==> src/rtl/qpsk_shaping_filter.sv <==
// QPSK pulse-shaping interpolator.
// Each accepted bit pair becomes a pair of +/-1 symbols. The symbols are
// upsampled by OSR through an OSR*NSYM-tap polyphase FIR whose
// coefficients can be written at run time. When no symbol is offered at a
// symbol boundary, a zero symbol is stuffed in its place. After NSYM
// stuffed zeros in a row the delay line is empty, so the block drops back
// to IDLE.

// One rail (I or Q): add, subtract or skip each tap, then clamp the sum
// to the OUT_W signed range.
module qpsk_rail_mac #(
  parameter int NSYM   = 4,
  parameter int COEF_W = 14,
  parameter int OUT_W  = 16
) (
  input  logic [NSYM-1:0]             nz,
  input  logic [NSYM-1:0]             neg,
  input  logic [NSYM-1:0][COEF_W-1:0] taps,
  output logic [OUT_W-1:0]            sample
);
  // One guard bit above COEF_W+clog2(NSYM) keeps the full-scale sum exact.
  localparam int SW = COEF_W + $clog2(NSYM) + 1;
  localparam int XW = (SW > OUT_W) ? SW : OUT_W;
  localparam logic signed [XW-1:0] MAXV = {{(XW-OUT_W+1){1'b0}}, {(OUT_W-1){1'b1}}};
  localparam logic signed [XW-1:0] MINV = {{(XW-OUT_W+1){1'b1}}, {(OUT_W-1){1'b0}}};

  logic signed [XW-1:0] acc;

  // Symbols are only +1, -1 or 0, so no multipliers are needed.
  always_comb begin
    acc = '0;
    for (int k = 0; k < NSYM; k++) begin
      if (nz[k]) begin
        if (neg[k]) acc = acc - XW'($signed(taps[k]));
        else        acc = acc + XW'($signed(taps[k]));
      end
    end
  end

  // Clamp to the output range. When OUT_W is wide enough, this is just a sign extension.
  always_comb begin
    if (acc > MAXV)      sample = MAXV[OUT_W-1:0];
    else if (acc < MINV) sample = MINV[OUT_W-1:0];
    else                 sample = acc[OUT_W-1:0];
  end
endmodule

module qpsk_shaping_filter #(
  parameter int OSR    = 4,
  parameter int NSYM   = 4,
  parameter int COEF_W = 14,
  parameter int OUT_W  = 16
) (
  input  logic                          clk,
  input  logic                          rst,
  input  logic                          gate,
  input  logic                          bit1,
  input  logic                          bit2,
  input  logic                          sym_valid,
  output logic                          sym_ready,
  input  logic                          coef_we,
  input  logic [$clog2(OSR*NSYM)-1:0]   coef_addr,
  input  logic [COEF_W-1:0]             coef_data,
  output logic [OUT_W-1:0]              real_out,
  output logic [OUT_W-1:0]              imag_out,
  output logic                          out_valid,
  output logic                          underrun,
  output logic                          busy
);
  localparam int NTAPS = OSR * NSYM;
  localparam int AW    = $clog2(NTAPS);
  localparam int PW    = $clog2(OSR);
  localparam int ZW    = $clog2(NSYM + 1);

  typedef enum logic {IDLE, RUN} state_t;

  state_t                        state, state_n;
  logic [PW-1:0]                 phase, phase_n;
  logic [ZW-1:0]                 zero_cnt, zero_cnt_n;
  logic [NTAPS-1:0][COEF_W-1:0]  coef;
  // Per-rail delay line: rail 0 = I, rail 1 = Q. Each entry is {nz, neg}.
  // An entry with nz = 0 is a stuffed zero.
  logic [1:0][NSYM-1:0]          d_nz, d_neg;
  logic [NSYM-1:0][COEF_W-1:0]   taps;
  logic [1:0][OUT_W-1:0]         sample;
  logic [1:0]                    sym_bits;
  logic                          last_phase, accept, shift, stuff;

  assign sym_bits   = {bit2, bit1};
  assign last_phase = (phase == PW'(OSR - 1));
  assign sym_ready  = gate && (state == IDLE || last_phase);
  assign accept     = sym_ready && sym_valid;
  assign busy       = (state == RUN);

  // Polyphase tap select: delay entry k at phase p uses coef[k*OSR + p].
  for (genvar k = 0; k < NSYM; k++) begin : g_tap
    assign taps[k] = coef[AW'(k * OSR) + AW'(phase)];
  end

  // Both rails share the same tap set.
  for (genvar r = 0; r < 2; r++) begin : g_rail
    qpsk_rail_mac #(.NSYM(NSYM), .COEF_W(COEF_W), .OUT_W(OUT_W)) u_mac (
      .nz    (d_nz[r]),
      .neg   (d_neg[r]),
      .taps  (taps),
      .sample(sample[r])
    );
  end

  // Next-state logic: symbol boundaries, zero stuffing and the drop back to IDLE.
  always_comb begin
    state_n    = state;
    phase_n    = phase;
    zero_cnt_n = zero_cnt;
    shift      = 1'b0;
    stuff      = 1'b0;
    if (gate) begin
      case (state)
        IDLE: if (accept) begin
          state_n    = RUN;
          phase_n    = '0;
          zero_cnt_n = '0;
        end
        RUN: if (last_phase) begin
          shift   = 1'b1;
          phase_n = '0;
          if (accept) zero_cnt_n = '0;
          else begin
            stuff      = 1'b1;
            zero_cnt_n = zero_cnt + ZW'(1);
            if (zero_cnt == ZW'(NSYM - 1)) begin
              state_n = IDLE;
              phase_n = PW'(OSR - 1);
            end
          end
        end else begin
          phase_n = phase + PW'(1);
        end
        default: ;
      endcase
    end
  end

  // State, phase and zero-run counter registers.
  always_ff @(posedge clk or posedge rst) begin
    if (rst) begin
      state    <= IDLE;
      phase    <= PW'(OSR - 1);
      zero_cnt <= '0;
    end else begin
      state    <= state_n;
      phase    <= phase_n;
      zero_cnt <= zero_cnt_n;
    end
  end

  // Coefficient RAM. Writes ignore gate and state. Addresses at or above NTAPS match no tap.
  always_ff @(posedge clk or posedge rst) begin
    if (rst) begin
      coef            <= '0;
      coef[NTAPS / 2] <= COEF_W'(1) << (COEF_W - 2);
    end else begin
      for (int i = 0; i < NTAPS; i++)
        if (coef_we && coef_addr == AW'(i)) coef[i] <= coef_data;
    end
  end

  // Delay line and registered outputs. Samples use pre-edge coefficients and delay line.
  always_ff @(posedge clk or posedge rst) begin
    if (rst) begin
      d_nz      <= '0;
      d_neg     <= '0;
      real_out  <= '0;
      imag_out  <= '0;
      out_valid <= 1'b0;
      underrun  <= 1'b0;
    end else if (!gate) begin
      out_valid <= 1'b0;
      underrun  <= 1'b0;
    end else if (state == IDLE) begin
      real_out  <= '0;
      imag_out  <= '0;
      out_valid <= 1'b0;
      underrun  <= 1'b0;
      if (accept) begin
        for (int r = 0; r < 2; r++) begin
          d_nz[r][0]  <= 1'b1;
          d_neg[r][0] <= sym_bits[r];
        end
      end
    end else begin
      real_out  <= sample[0];
      imag_out  <= sample[1];
      out_valid <= 1'b1;
      underrun  <= stuff;
      if (shift) begin
        for (int r = 0; r < 2; r++) begin
          for (int k = 1; k < NSYM; k++) begin
            d_nz[r][k]  <= d_nz[r][k-1];
            d_neg[r][k] <= d_neg[r][k-1];
          end
          d_nz[r][0]  <= accept;
          d_neg[r][0] <= accept && sym_bits[r];
        end
      end
    end
  end
endmodule

==> config.mk <==
export PLATFORM = ihp-sg13g2
export DESIGN_NAME = qpsk_shaping_filter
export DESIGN_NICKNAME = d
export VERILOG_FILES = /design/src/rtl/qpsk_shaping_filter.sv
export SDC_FILE = /design/constraint.sdc
export NUM_CORES = 1
export LEC_CHECK = 0
export BUFFER_PORTS_ARGS = -buffer_cell sg13g2_buf_2
export CORE_ASPECT_RATIO = 0.75
export CORE_MARGIN = 20
export CORE_UTILIZATION = 41
export CTS_BUF_LIST = sg13g2_buf_4 sg13g2_buf_8
export CTS_CLUSTER_DIAMETER = 60
export DETAILED_ROUTE_END_ITERATION = 8
export MAX_ROUTING_LAYER = Metal4
export PLACE_DENSITY = 0.58
export SYNTH_ARGS = -nofsm -noshare
export SYNTH_HDL_FRONTEND = slang
export SYNTH_SLANG_ARGS = --single-unit
==> constraint.sdc <==
create_clock -name clk -period 7.66 [get_ports clk]
set_clock_uncertainty 0.05 [all_clocks]
set_input_delay 1.532 -clock clk [delete_from_list [all_inputs] [get_ports clk]]
set_output_delay 1.532 -clock clk [all_outputs]
set_load 0.01 [all_outputs]
==> metrics.csv, run 1 <==
stage,metric,value,unit
outcome,status,completed,
floorplan,num_rows,69,
synth,synth-main-ff-cell,dfrbpq_1,
critical_path,crit-reg2reg-capture,imag_out[5],
synth,avgSynthCellArea,15.8,µm²
cells_and_area,n_antenna_cell,0,
worst_hold_path,min_path_cells,2,
synth,yosysTopAreaCell,dfrbpq_1,
clock_tree,path_clk_slew,0.03,ns
worst_hold_path,min_to,imag_out[14],
clock_tree,root_buffer,buf_8,
synth,yosys.area.top_type_share,0.354,
placed_design,place_congestion,0.641,
synth,synth_cell_type_count,37,
timing,setup_viol,0,
clock_tree,cts_max_level,3,
drt,remaining_drc_errors,0,
critical_path,critPathKind,register to register,
critical_path,cp.arrival,6.33,ns
worst_hold_path,min_from,imag_out[14],
clock_tree,clk_latency,0.31,ns
critical_path,start_kind,register,
critical_path,ff2ff_path_depth,24,
critical_path,path_cells,"buf_1, mux4_1, nand2b_1, mux2_1, and2_1, nor3_1, mux2_1, a221oi_1, a221oi_1, nand3_1, a221oi_1, or4_1, a221oi_1, a221oi_1, nor4_1, nor4_1, nor4_1, nand4_1, and2_1, a22oi_1, and3_1, buf_1, o21ai_1, o21ai_1",
synth,synthesis.area,38200,µm²
floorplan,die_x,393,µm
drt,postRouteAntennaNets,0,
drt,highest_layer,Metal4,
cells_and_area,syn_to_final_growth,1.47,%
floorplan,core,91900,µm²
global_route,grt_pass1_wl,126,mm
cells_and_area,fin_util,0.422,
drt,first_iter_violations,888,
global_route,track_usage,0.122,
timing,worst_pin_slew,0.710,ns
synth,syn_nets,2438,
global_route,antenna_found_initial,1,
synth,ys_warn_count,1,
floorplan,ioPinCount,61,
drt,dr.pass1.iters,4,
timing,finalCritPeriodShare,0.811,
timing,fin_setup_tns,0,ns
run,max_cap_viol_count,0,
drt,vias,17300,
critical_path,cpMaxStageDelayCell,nor4_1,
drt,metal3_wirelength,41.9,mm
floorplan,tap_cells,0,
critical_path,path_buf_inv,2,
clock_tree,cts_setup_buffers,0,
drt,wl_metal2,38.0,mm
critical_path,worstReg2RegStart,phase[0],
cells_and_area,layout.nets,2439,
critical_path,endpoint_kind,register,
drt,viasPerCell,7.13,
clock_tree,cts_inserted_buffers,48,
drt,avgRoutedWirePerCell,34.0,µm
timing,max_slew_margin,0.717,
critical_path,cp_common_cell,a221oi_1,
clock_tree,ctsHoldBuffers,0,
floorplan,die_y,304,µm
cells_and_area,drive_gt1_frac,0.0545,
global_route,grt_pass1_vias,17700,
timing,drv_fanout,0,
floorplan,start_util,0.416,
synth,seq_area_frac_synth,0.354,
clock_tree,cts_tree,built,
timing,post-route-min-period,6.21,ns
timing,fmax,0.161,GHz
clock_tree,clockBufferDepth,3,
clock_tree,post_cts_resized,0,
critical_path,cp.required,7.78,ns
timing,rsz0062_at_grt,false,
synth,ys_top_cells_by_area,"dfrbpq_1 35%, mux2_1 12%, mux4_1 5.8%, xnor2_1 4.8%, buf_1 4.0%",
global_route,grt_overflow,0,
worst_hold_path,hold_path_class,register to register,
timing,hold_viol,0,
placed_design,io_buffer_count,60,
drt,dr_wl_metal4,2.40,mm
placed_design,hpwlAfterDp,66.5,mm
synth,yosys_register_bits,276,
critical_path,cp_max_fo,8,
drt,drt-total-wl,82.3,mm
clock_tree,clock_sinks,276,
global_route,grt_max_degree,9,
timing,slew_violations,0,
critical_path,cp_top_family,simple AND/OR/NAND/NOR gates,
critical_path,rrSetupSlack,1.45,ns
synth,syn_inst,2413,
floorplan,die-area,120000,µm²
critical_path,cpPeakStageDelay,0.54,ns
==> how the worst max path moves through the flow <==
stage          depth (start not counted)      from     endpoint
3_5_place_dp                          24  phase[0]  imag_out[2]
3_3_place_gp                          24  phase[0]  imag_out[5]
6_report                              24  phase[0]  imag_out[5]
5_1_grt                               24  phase[0]  imag_out[8]
2_1_floorplan                          1       rst         busy
4_1_cts                               24  phase[0]  imag_out[2]
==> cell families after synthesis <==
group                     Yosys count  synth area share
xor gates and xnor gates          196            0.0744
DFF                               276             0.354
muxes                             321             0.183
buffers and inverters             361            0.0780
and+or+nand+nor                   873             0.207
AOI/OAI and AO/OA                 386             0.104
==> state kept, by name (all words and copies together) (netlist names) <==
name	count
coef	224
imag_out	16
real_out	16
d_neg	8
d_nz	4
zero_cnt	3
phase	2
busy	1
out_valid	1
underrun	1
==> worst register-to-register path, stage by stage, from the launching register on <==
cell	delay, ns
dfrbpq_1	0.38
buf_1	0.27
mux4_1	0.41
nand2b_1	0.14
mux2_1	0.22
and2_1	0.11
nor3_1	0.41
mux2_1	0.26
a221oi_1	0.46
a221oi_1	0.21
nand3_1	0.18
a221oi_1	0.13
or4_1	0.28
a221oi_1	0.31
a221oi_1	0.19
nor4_1	0.54
nor4_1	0.15
nor4_1	0.19
nand4_1	0.19
and2_1	0.12
a22oi_1	0.23
and3_1	0.27
buf_1	0.21
o21ai_1	0.10
o21ai_1	0.09
==> cell usage after synthesis, types with 37 or more instances <==
| master | n |
|---|---|
| mux4_1 | 58 |
| a21oi_1 | 122 |
| buf_1 | 213 |
| xor2_1 | 70 |
| a221oi_1 | 39 |
| and2_1 | 42 |
| dfrbpq_1 | 276 |
| inv_1 | 62 |
| nand2_1 | 193 |
| a21o_1 | 54 |
| o21ai_1 | 142 |
| nor2_1 | 191 |
| buf_2 | 53 |
| mux2_1 | 263 |
| nor3_1 | 74 |
| nand3_1 | 83 |
| nand4_1 | 42 |
| nand2b_1 | 37 |
| xnor2_1 | 126 |
==> metal layers <==
layer / up-vias / global-route usage
Metal2: 8115 / 0.189
Metal1: 8682 / -
Metal3: 464 / 0.163
Metal4: 0 / 0.00186
Metal5: - / -
==> cell type report <==
class,count,area [µm²]
inverters,62,337
flip-flops and latches,276,13500
multi-input cells,1776,21700
clock inverters,8,102
fillers,5550,53100
repair buffers,250,1920
clock buffers,50,1180
==> through the flow <==
| step | std cells | area, µm² | hold slack [ns] | setup slack, ns |
|---|---|---|---|---|
| floorplan | 2413 | 38200 | 0.215 | 1.21 |
| global placement | 2364 | 37500 | 0.226 | 1.71 |
| detailed placement | 2364 | 37500 | 0.228 | 1.58 |
| CTS | 2422 | 38800 | 0.238 | 1.55 |
| global route | 2422 | 38800 | 0.252 | 0.935 |
| finish | 2422 | 38800 | 0.234 | 1.45 |
==> layout by cell type, fill, tap and decap left out, types with 4 or more instances in the layout <==
| master | n |
|---|---|
| nor2_1 | 191 |
| nor3_2 | 6 |
| nor4_2 | 4 |
| inv_8 | 4 |
| o21ai_1 | 142 |
| buf_8 | 50 |
| and2_1 | 42 |
| a21oi_1 | 122 |
| nand3_1 | 83 |
| buf_1 | 190 |
| nand3b_1 | 23 |
| dfrbpq_1 | 276 |
| mux4_1 | 58 |
| a22oi_1 | 27 |
| xor2_1 | 70 |
| nand2_1 | 193 |
| and3_1 | 27 |
| nor3_1 | 74 |
| a221oi_1 | 39 |
| and4_1 | 20 |
| or4_1 | 18 |
| or3_1 | 18 |
| mux2_1 | 263 |
| nor2b_1 | 29 |
| a21o_1 | 54 |
| buf_2 | 60 |
| inv_1 | 64 |
| xnor2_1 | 126 |
| or2_1 | 28 |
| nand4_1 | 42 |
| nand2b_1 | 37 |
| nor4_1 | 34 |
Power of run 1 is not shown: default switching activity piles up to over one toggle a cycle in this logic, so the estimate is an artifact.
==> inputs of run 2 (changes only) <==
Settings changed: PLACE_DENSITY 0.58 to 0.6.
Clock period 7.66 ns to 5.4 ns, I/O delays scaled along.
==> run 2 against run 1 <==
  * Clock-buffer cell count decreased by 1
  * Register-to-register slack got worse by 1.1 ns
  * Final cell count increased by 4.4%
  * Global-route usage increased by 0.21 points
  * Critical path depth increased by 4
  * Flip-flop and latch count unchanged
  * Wire length increased by 3.1%
  * Setup slack got worse by 1.1 ns
  * First-iteration DRC count increased by 14%
  * Die area unchanged
  * Critical path type unchanged
  * Critical endpoint is now imag_out[2]
==> metrics.csv, run 2 (synthesized netlist as in run 1, its figures left out) <==
stage,metric,value,unit,change
cells_and_area,fin_util,0.434,,+0.0121
cells_and_area,largest_register_ffs,224,,unchanged
outcome,status,completed,,
critical_path,rrSetupSlack,0.35,ns,-1.10 ns
critical_path,cp.required,5.52,ns,-2.26 ns
critical_path,ff2ff_path_depth,28,,+17%
floorplan,num_rows,69,,unchanged
clock_tree,clk_latency,0.31,ns,about the same
floorplan,start_util,0.416,,unchanged
floorplan,tap_cells,0,,unchanged
drt,vias,17900,,+3.9%
global_route,grt_overflow,0,,unchanged
critical_path,cp_max_fo,8,,unchanged
critical_path,cp_top_family,simple AND/OR/NAND/NOR gates,,
critical_path,endpoint_kind,register,,
timing,drv_fanout,0,,unchanged
critical_path,cp.arrival,5.17,ns,-1.16 ns
drt,dr.pass1.iters,5,,+1
cells_and_area,finalNonFillerCells,2528,,+4.4%
drt,viasPerCell,7.10,,-0.44%
critical_path,cp_common_cell,a221oi_1,,
critical_path,cp.depth,28,,+17%
timing,hold_ws,0.238,ns,+0.00362 ns
timing,max_slew_margin,0.716,,about the same
critical_path,worstReg2RegStart,phase[0],,
timing,worst_pin_slew,0.711,ns,+0.00106 ns
floorplan,die_x,393,µm,unchanged
timing,fmax,0.198,GHz,+23%
floorplan,die_y,304,µm,unchanged
drt,drt-total-wl,84.9,mm,+3.1%
cells_and_area,n_antenna_cell,0,,unchanged
drt,postRouteAntennaNets,0,,unchanged
cells_and_area,syn_to_final_growth,4.38,%,
critical_path,start_kind,register,,
floorplan,ioPinCount,61,,unchanged
cells_and_area,drive_gt1_frac,0.0775,,+0.0230
critical_path,cpPeakStageDelay,0.27,ns,-0.27 ns
global_route,grt_pass1_wl,128,mm,+1.5%
clock_tree,clockBufferDepth,3,,unchanged
cells_and_area,fillCellCount,5504,,-0.83%
timing,hold_viol,0,,unchanged
worst_hold_path,hold_path_class,register to register,,
clock_tree,path_clk_slew,0.03,ns,about the same
cells_and_area,layout.nets,2544,,+4.3%
timing,finalCritPeriodShare,0.935,,+0.124
critical_path,critPathKind,register to register,,
critical_path,setup.worst_path.end,imag_out[2],,
run,max_cap_viol_count,0,,unchanged
cells_and_area,final_cell_mix,"276 x dfrbpq_1, 260 x mux2_1, 256 x buf_1",,
placed_design,dp.cells,2407,,+1.8%
timing,setup_viol,0,,unchanged
drt,first_iter_violations,1010,,+14%
cells_and_area,top_register,coef,,
clock_tree,clock_sinks,276,,unchanged
floorplan,core,91900,µm²,unchanged
timing,post-route-min-period,5.05,ns,-1.16 ns
drt,remaining_drc_errors,0,,unchanged
timing,slew_violations,0,,unchanged
global_route,grt_pass1_vias,18000,,+1.9%
placed_design,io_buffer_count,60,,unchanged
critical_path,path_buf_inv,7,,+5
global_route,track_usage,0.124,,+0.00211
cells_and_area,reg_top3,"coef (224), imag_out (16), real_out (16)",,
clock_tree,cts_tree,built,,
clock_tree,root_buffer,buf_8,,
critical_path,cpMaxStageDelayCell,mux4_1,,
drt,avgRoutedWirePerCell,33.6,µm,-1.2%
floorplan,die-area,120000,µm²,unchanged
placed_design,place_congestion,0.638,,-0.55%
clock_tree,cts_max_level,3,,unchanged
global_route,antenna_found_initial,2,,+1
placed_design,hpwlAfterDp,68.3,mm,+2.7%
clock_tree,cts_inserted_buffers,48,,unchanged
critical_path,crit_start,phase[0],,
critical_path,crit-reg2reg-capture,imag_out[2],,
global_route,grt_max_degree,9,,unchanged
cells_and_area,final_common_cell,dfrbpq_1,,
-- run 2: worst min path at each step --
stage,from,to,cells past startpoint
3_3_place_gp,zero_cnt[2],zero_cnt[2],2
5_1_grt,imag_out[14],imag_out[14],2
6_report,imag_out[9],imag_out[9],2
2_1_floorplan,zero_cnt[2],zero_cnt[2],2
3_5_place_dp,imag_out[14],imag_out[14],2
4_1_cts,imag_out[14],imag_out[14],2
-- run 2: area by class of cell --
| class | count | area, µm² | share of cell area |
|---|---|---|---|
| clock inverters | 10 | 111 | 0.00277 |
| multi-input cells | 1776 | 21900 | 0.549 |
| flip-flops and latches | 276 | 13500 | 0.339 |
| repair buffers | 355 | 2880 | 0.0722 |
| clock buffers | 49 | 1160 | 0.0290 |
| inverters | 62 | 339 | 0.00850 |
-- run 2: routing by layer --
layer	track usage	up-vias	routed length, µm
Metal1	-	8892	-
Metal2	0.193	8487	39200
Metal3	0.166	558	42800
Metal4	0.00151	0	2770
Metal5	-	-	0
-- run 2: worst min-delay path, cell delays in order, from the launching register on --
cell and delay [ns]:
dfrbpq_1 0.18, nand2_1 0.04, o21ai_1 0.04
-- run 2: through the flow --
step / cell area, µm² / setup TNS [ns] / worst slack [ns]
2_1_floorplan: 38200 / 0 / 1.18
3_3_place_gp: 37900 / 0 / 0.322
3_5_place_dp: 37900 / 0 / 0.159
4_1_cts: 39200 / 0 / 0.145
5_1_grt: 39900 / -0.276 / -0.0475
6_report: 39900 / 0 / 0.352
-- run 2: timing repair --
item	in CTS	in global routing
endpoints found under the setup margin	0	32
setup buffers	0	62
gates resized for setup	0	32
hold buffers	0	0
Power of run 2 is left out for the same reason.
==> inputs of run 3 (changes only) <==
==> constraint.sdc (replaced) <==
create_clock -name clk -period 5.4 [get_ports clk]
set_clock_uncertainty 0.05 [all_clocks]
set_input_delay 0.54 -clock clk [delete_from_list [all_inputs] [get_ports clk]]
set_output_delay 0.54 -clock clk [all_outputs]
set_load 0.01 [all_outputs]
==> run 3 against run 2 <==
  * Final area is 0.74% lower
  * Flip-flop and latch count unchanged
  * Via count shrank 1.5%
  * Clock-buffer cell count rose by 2
  * Worst hold slack improved by 0.0041 ns
  * Core utilization decreased by 0.32 points
  * Non-clock buffer count shrank 12
  * Wire length down 1.5%
  * Register-to-register slack got worse by 0.02 ns
  * Setup slack worse by 0.023 ns
  * Highest routed layer unchanged
  * Final cell count fell by 0.55%
  * Global-route usage down 0.13 points
==> metrics.csv, run 3 (synthesized netlist as in run 1, its figures left out) <==
stage,metric,value,unit,change
global_route,grt_pass1_wl,126,mm,-1.3%
cells_and_area,multi_input_area,21800,µm²,-0.60%
drt,postRouteAntennaNets,0,,unchanged
critical_path,ff2ff_path_depth,28,,unchanged
cells_and_area,fillCellCount,5546,,+0.76%
timing,post-route-min-period,5.07,ns,+0.0234 ns
cells_and_area,largest_register_ffs,224,,unchanged
clock_tree,cts_inserted_buffers,46,,-4.2%
global_route,antenna_found_initial,0,,-2
timing,fmax,0.197,GHz,-0.46%
global_route,grt_overflow,0,,unchanged
cells_and_area,layout.nets,2530,,-0.55%
cells_and_area,drive_gt1_frac,0.0644,,-0.0131
cells_and_area,final_cell_mix,"276 x dfrbpq_1, 263 x mux2_1, 257 x buf_1",,
drt,dr.pass1.iters,5,,unchanged
critical_path,crit_start,phase[0],,
drt,avgRoutedWirePerCell,33.2,µm,-0.97%
clock_tree,clk_latency,0.30,ns,about the same
floorplan,die-area,120000,µm²,unchanged
critical_path,start_kind,register,,
drt,drt-total-wl,83.6,mm,-1.5%
drt,vias,17700,,-1.5%
drt,viasPerCell,7.03,,-0.98%
floorplan,num_rows,69,,unchanged
clock_tree,path_clk_slew,0.03,ns,about the same
placed_design,place_area,37900,µm²,about the same
floorplan,tap_cells,0,,unchanged
cells_and_area,reg_top3,"coef (224), imag_out (16), real_out (16)",,
clock_tree,cts_tree,built,,
placed_design,io_buffer_count,60,,unchanged
global_route,grt_max_degree,9,,unchanged
placed_design,place_congestion,0.617,,-3.4%
cells_and_area,n_antenna_cell,0,,unchanged
timing,finalCritPeriodShare,0.939,,+0.00434
timing,hold_viol,0,,unchanged
critical_path,crit-reg2reg-capture,real_out[5],,
clock_tree,cts_max_level,3,,unchanged
cells_and_area,seq_area,13500,µm²,unchanged
timing,drv_fanout,0,,unchanged
cells_and_area,syn_to_final_growth,3.61,%,
floorplan,die_y,304,µm,unchanged
critical_path,rrSetupSlack,0.33,ns,-0.02 ns
critical_path,cpMaxStageDelayCell,mux4_1,,
clock_tree,root_buffer,buf_8,,
timing,worst_pin_slew,0.710,ns,-0.000826 ns
critical_path,critPathKind,register to register,,
worst_hold_path,hold_path_class,register to register,,
drt,remaining_drc_errors,0,,unchanged
floorplan,die_x,393,µm,unchanged
timing,fin_ws,0.328,ns,-0.0234 ns
critical_path,cp.required,5.54,ns,+0.02 ns
timing,slew_violations,0,,unchanged
clock_tree,clock_sinks,276,,unchanged
critical_path,endpoint_kind,register,,
drt,first_iter_violations,1099,,+8.8%
cells_and_area,top_register,coef,,
cells_and_area,stdcell_area,39600,µm²,-0.74%
critical_path,cpPeakStageDelay,0.35,ns,+0.08 ns
outcome,status,completed,,
global_route,grt_pass1_vias,17800,,-0.91%
critical_path,cp_max_fo,8,,unchanged
floorplan,ioPinCount,61,,unchanged
timing,max_slew_margin,0.717,,about the same
placed_design,hpwlAfterDp,67.2,mm,-1.6%
critical_path,worstReg2RegStart,phase[0],,
clock_tree,clockBufferDepth,3,,unchanged
placed_design,dp_slack,0.100,ns,-0.0591 ns
drt,wl_metal2,39.1,mm,-0.27%
global_route,track_usage,0.122,,-0.00126
critical_path,cp_common_cell,buf_1,,
critical_path,setup.worst_path.end,real_out[5],,
run,max_cap_viol_count,0,,unchanged
drt,metal3_wirelength,42.1,mm,-1.6%
critical_path,cp.arrival,5.21,ns,+0.04 ns
floorplan,start_util,0.416,,unchanged
cells_and_area,final_common_cell,dfrbpq_1,,
drt,dr_wl_metal4,2.28,mm,-18%
timing,setup_viol,0,,unchanged
clock_tree,ctsHoldBuffers,0,,unchanged
floorplan,core,91900,µm²,unchanged
-- run 3: how the worst min path moves through the flow --
stage	slack, ns	depth (start not counted)	end	from
after global routing	0.26	2	imag_out[4]	imag_out[4]
after floorplan	0.22	2	zero_cnt[2]	zero_cnt[2]
after global placement	0.23	2	zero_cnt[2]	zero_cnt[2]
final	0.24	2	imag_out[14]	imag_out[14]
after detailed placement	0.24	2	imag_out[14]	imag_out[14]
after CTS	0.25	2	imag_out[14]	imag_out[14]
-- run 3: repair_timing --
action                                  in CTS  in global routing
setup buffers                                0                 42
endpoints found under the setup margin       0                 29
gates resized for setup                      0                  9
-- run 3: final cells by class --
cell class | count | share of cell area
multi-input cells | 1776 | 0.549
clock buffers | 51 | 0.0304
inverters | 62 | 0.00857
flip-flops and latches | 276 | 0.341
clock inverters | 6 | 0.00128
repair buffers | 343 | 0.0690
-- run 3: through the flow --
step / TNS (ns) / hold WS, ns / utilization / std cells
after CTS: 0 / 0.247 / 0.426 / 2472
after detailed placement: 0 / 0.236 / 0.413 / 2415
after global routing: -0.0690 / 0.264 / 0.431 / 2514
final: 0 / 0.242 / 0.431 / 2514
after floorplan: 0 / 0.215 / - / 2413
after global placement: 0 / 0.231 / 0.413 / 2415
-- run 3: layer usage --
metal | track usage | part of all wire
Metal3 | 0.164 | 0.50
Metal2 | 0.191 | 0.47
Metal5 | - | 0
Metal4 | 0.00154 | 0.027
-- run 3: critical path: cells and delay by family, from the launching register on --
kind                   cells  cell delay [ns]
multiplexers               1             0.35
buffers and inverters      6             0.97
AO/OA/AOI/OAI             11             1.55
XOR/XNOR                   1             0.26
flip-flops                 1             0.28
AND/OR/NAND/NOR            9             1.48
Power of run 3 is left out for the same reason.
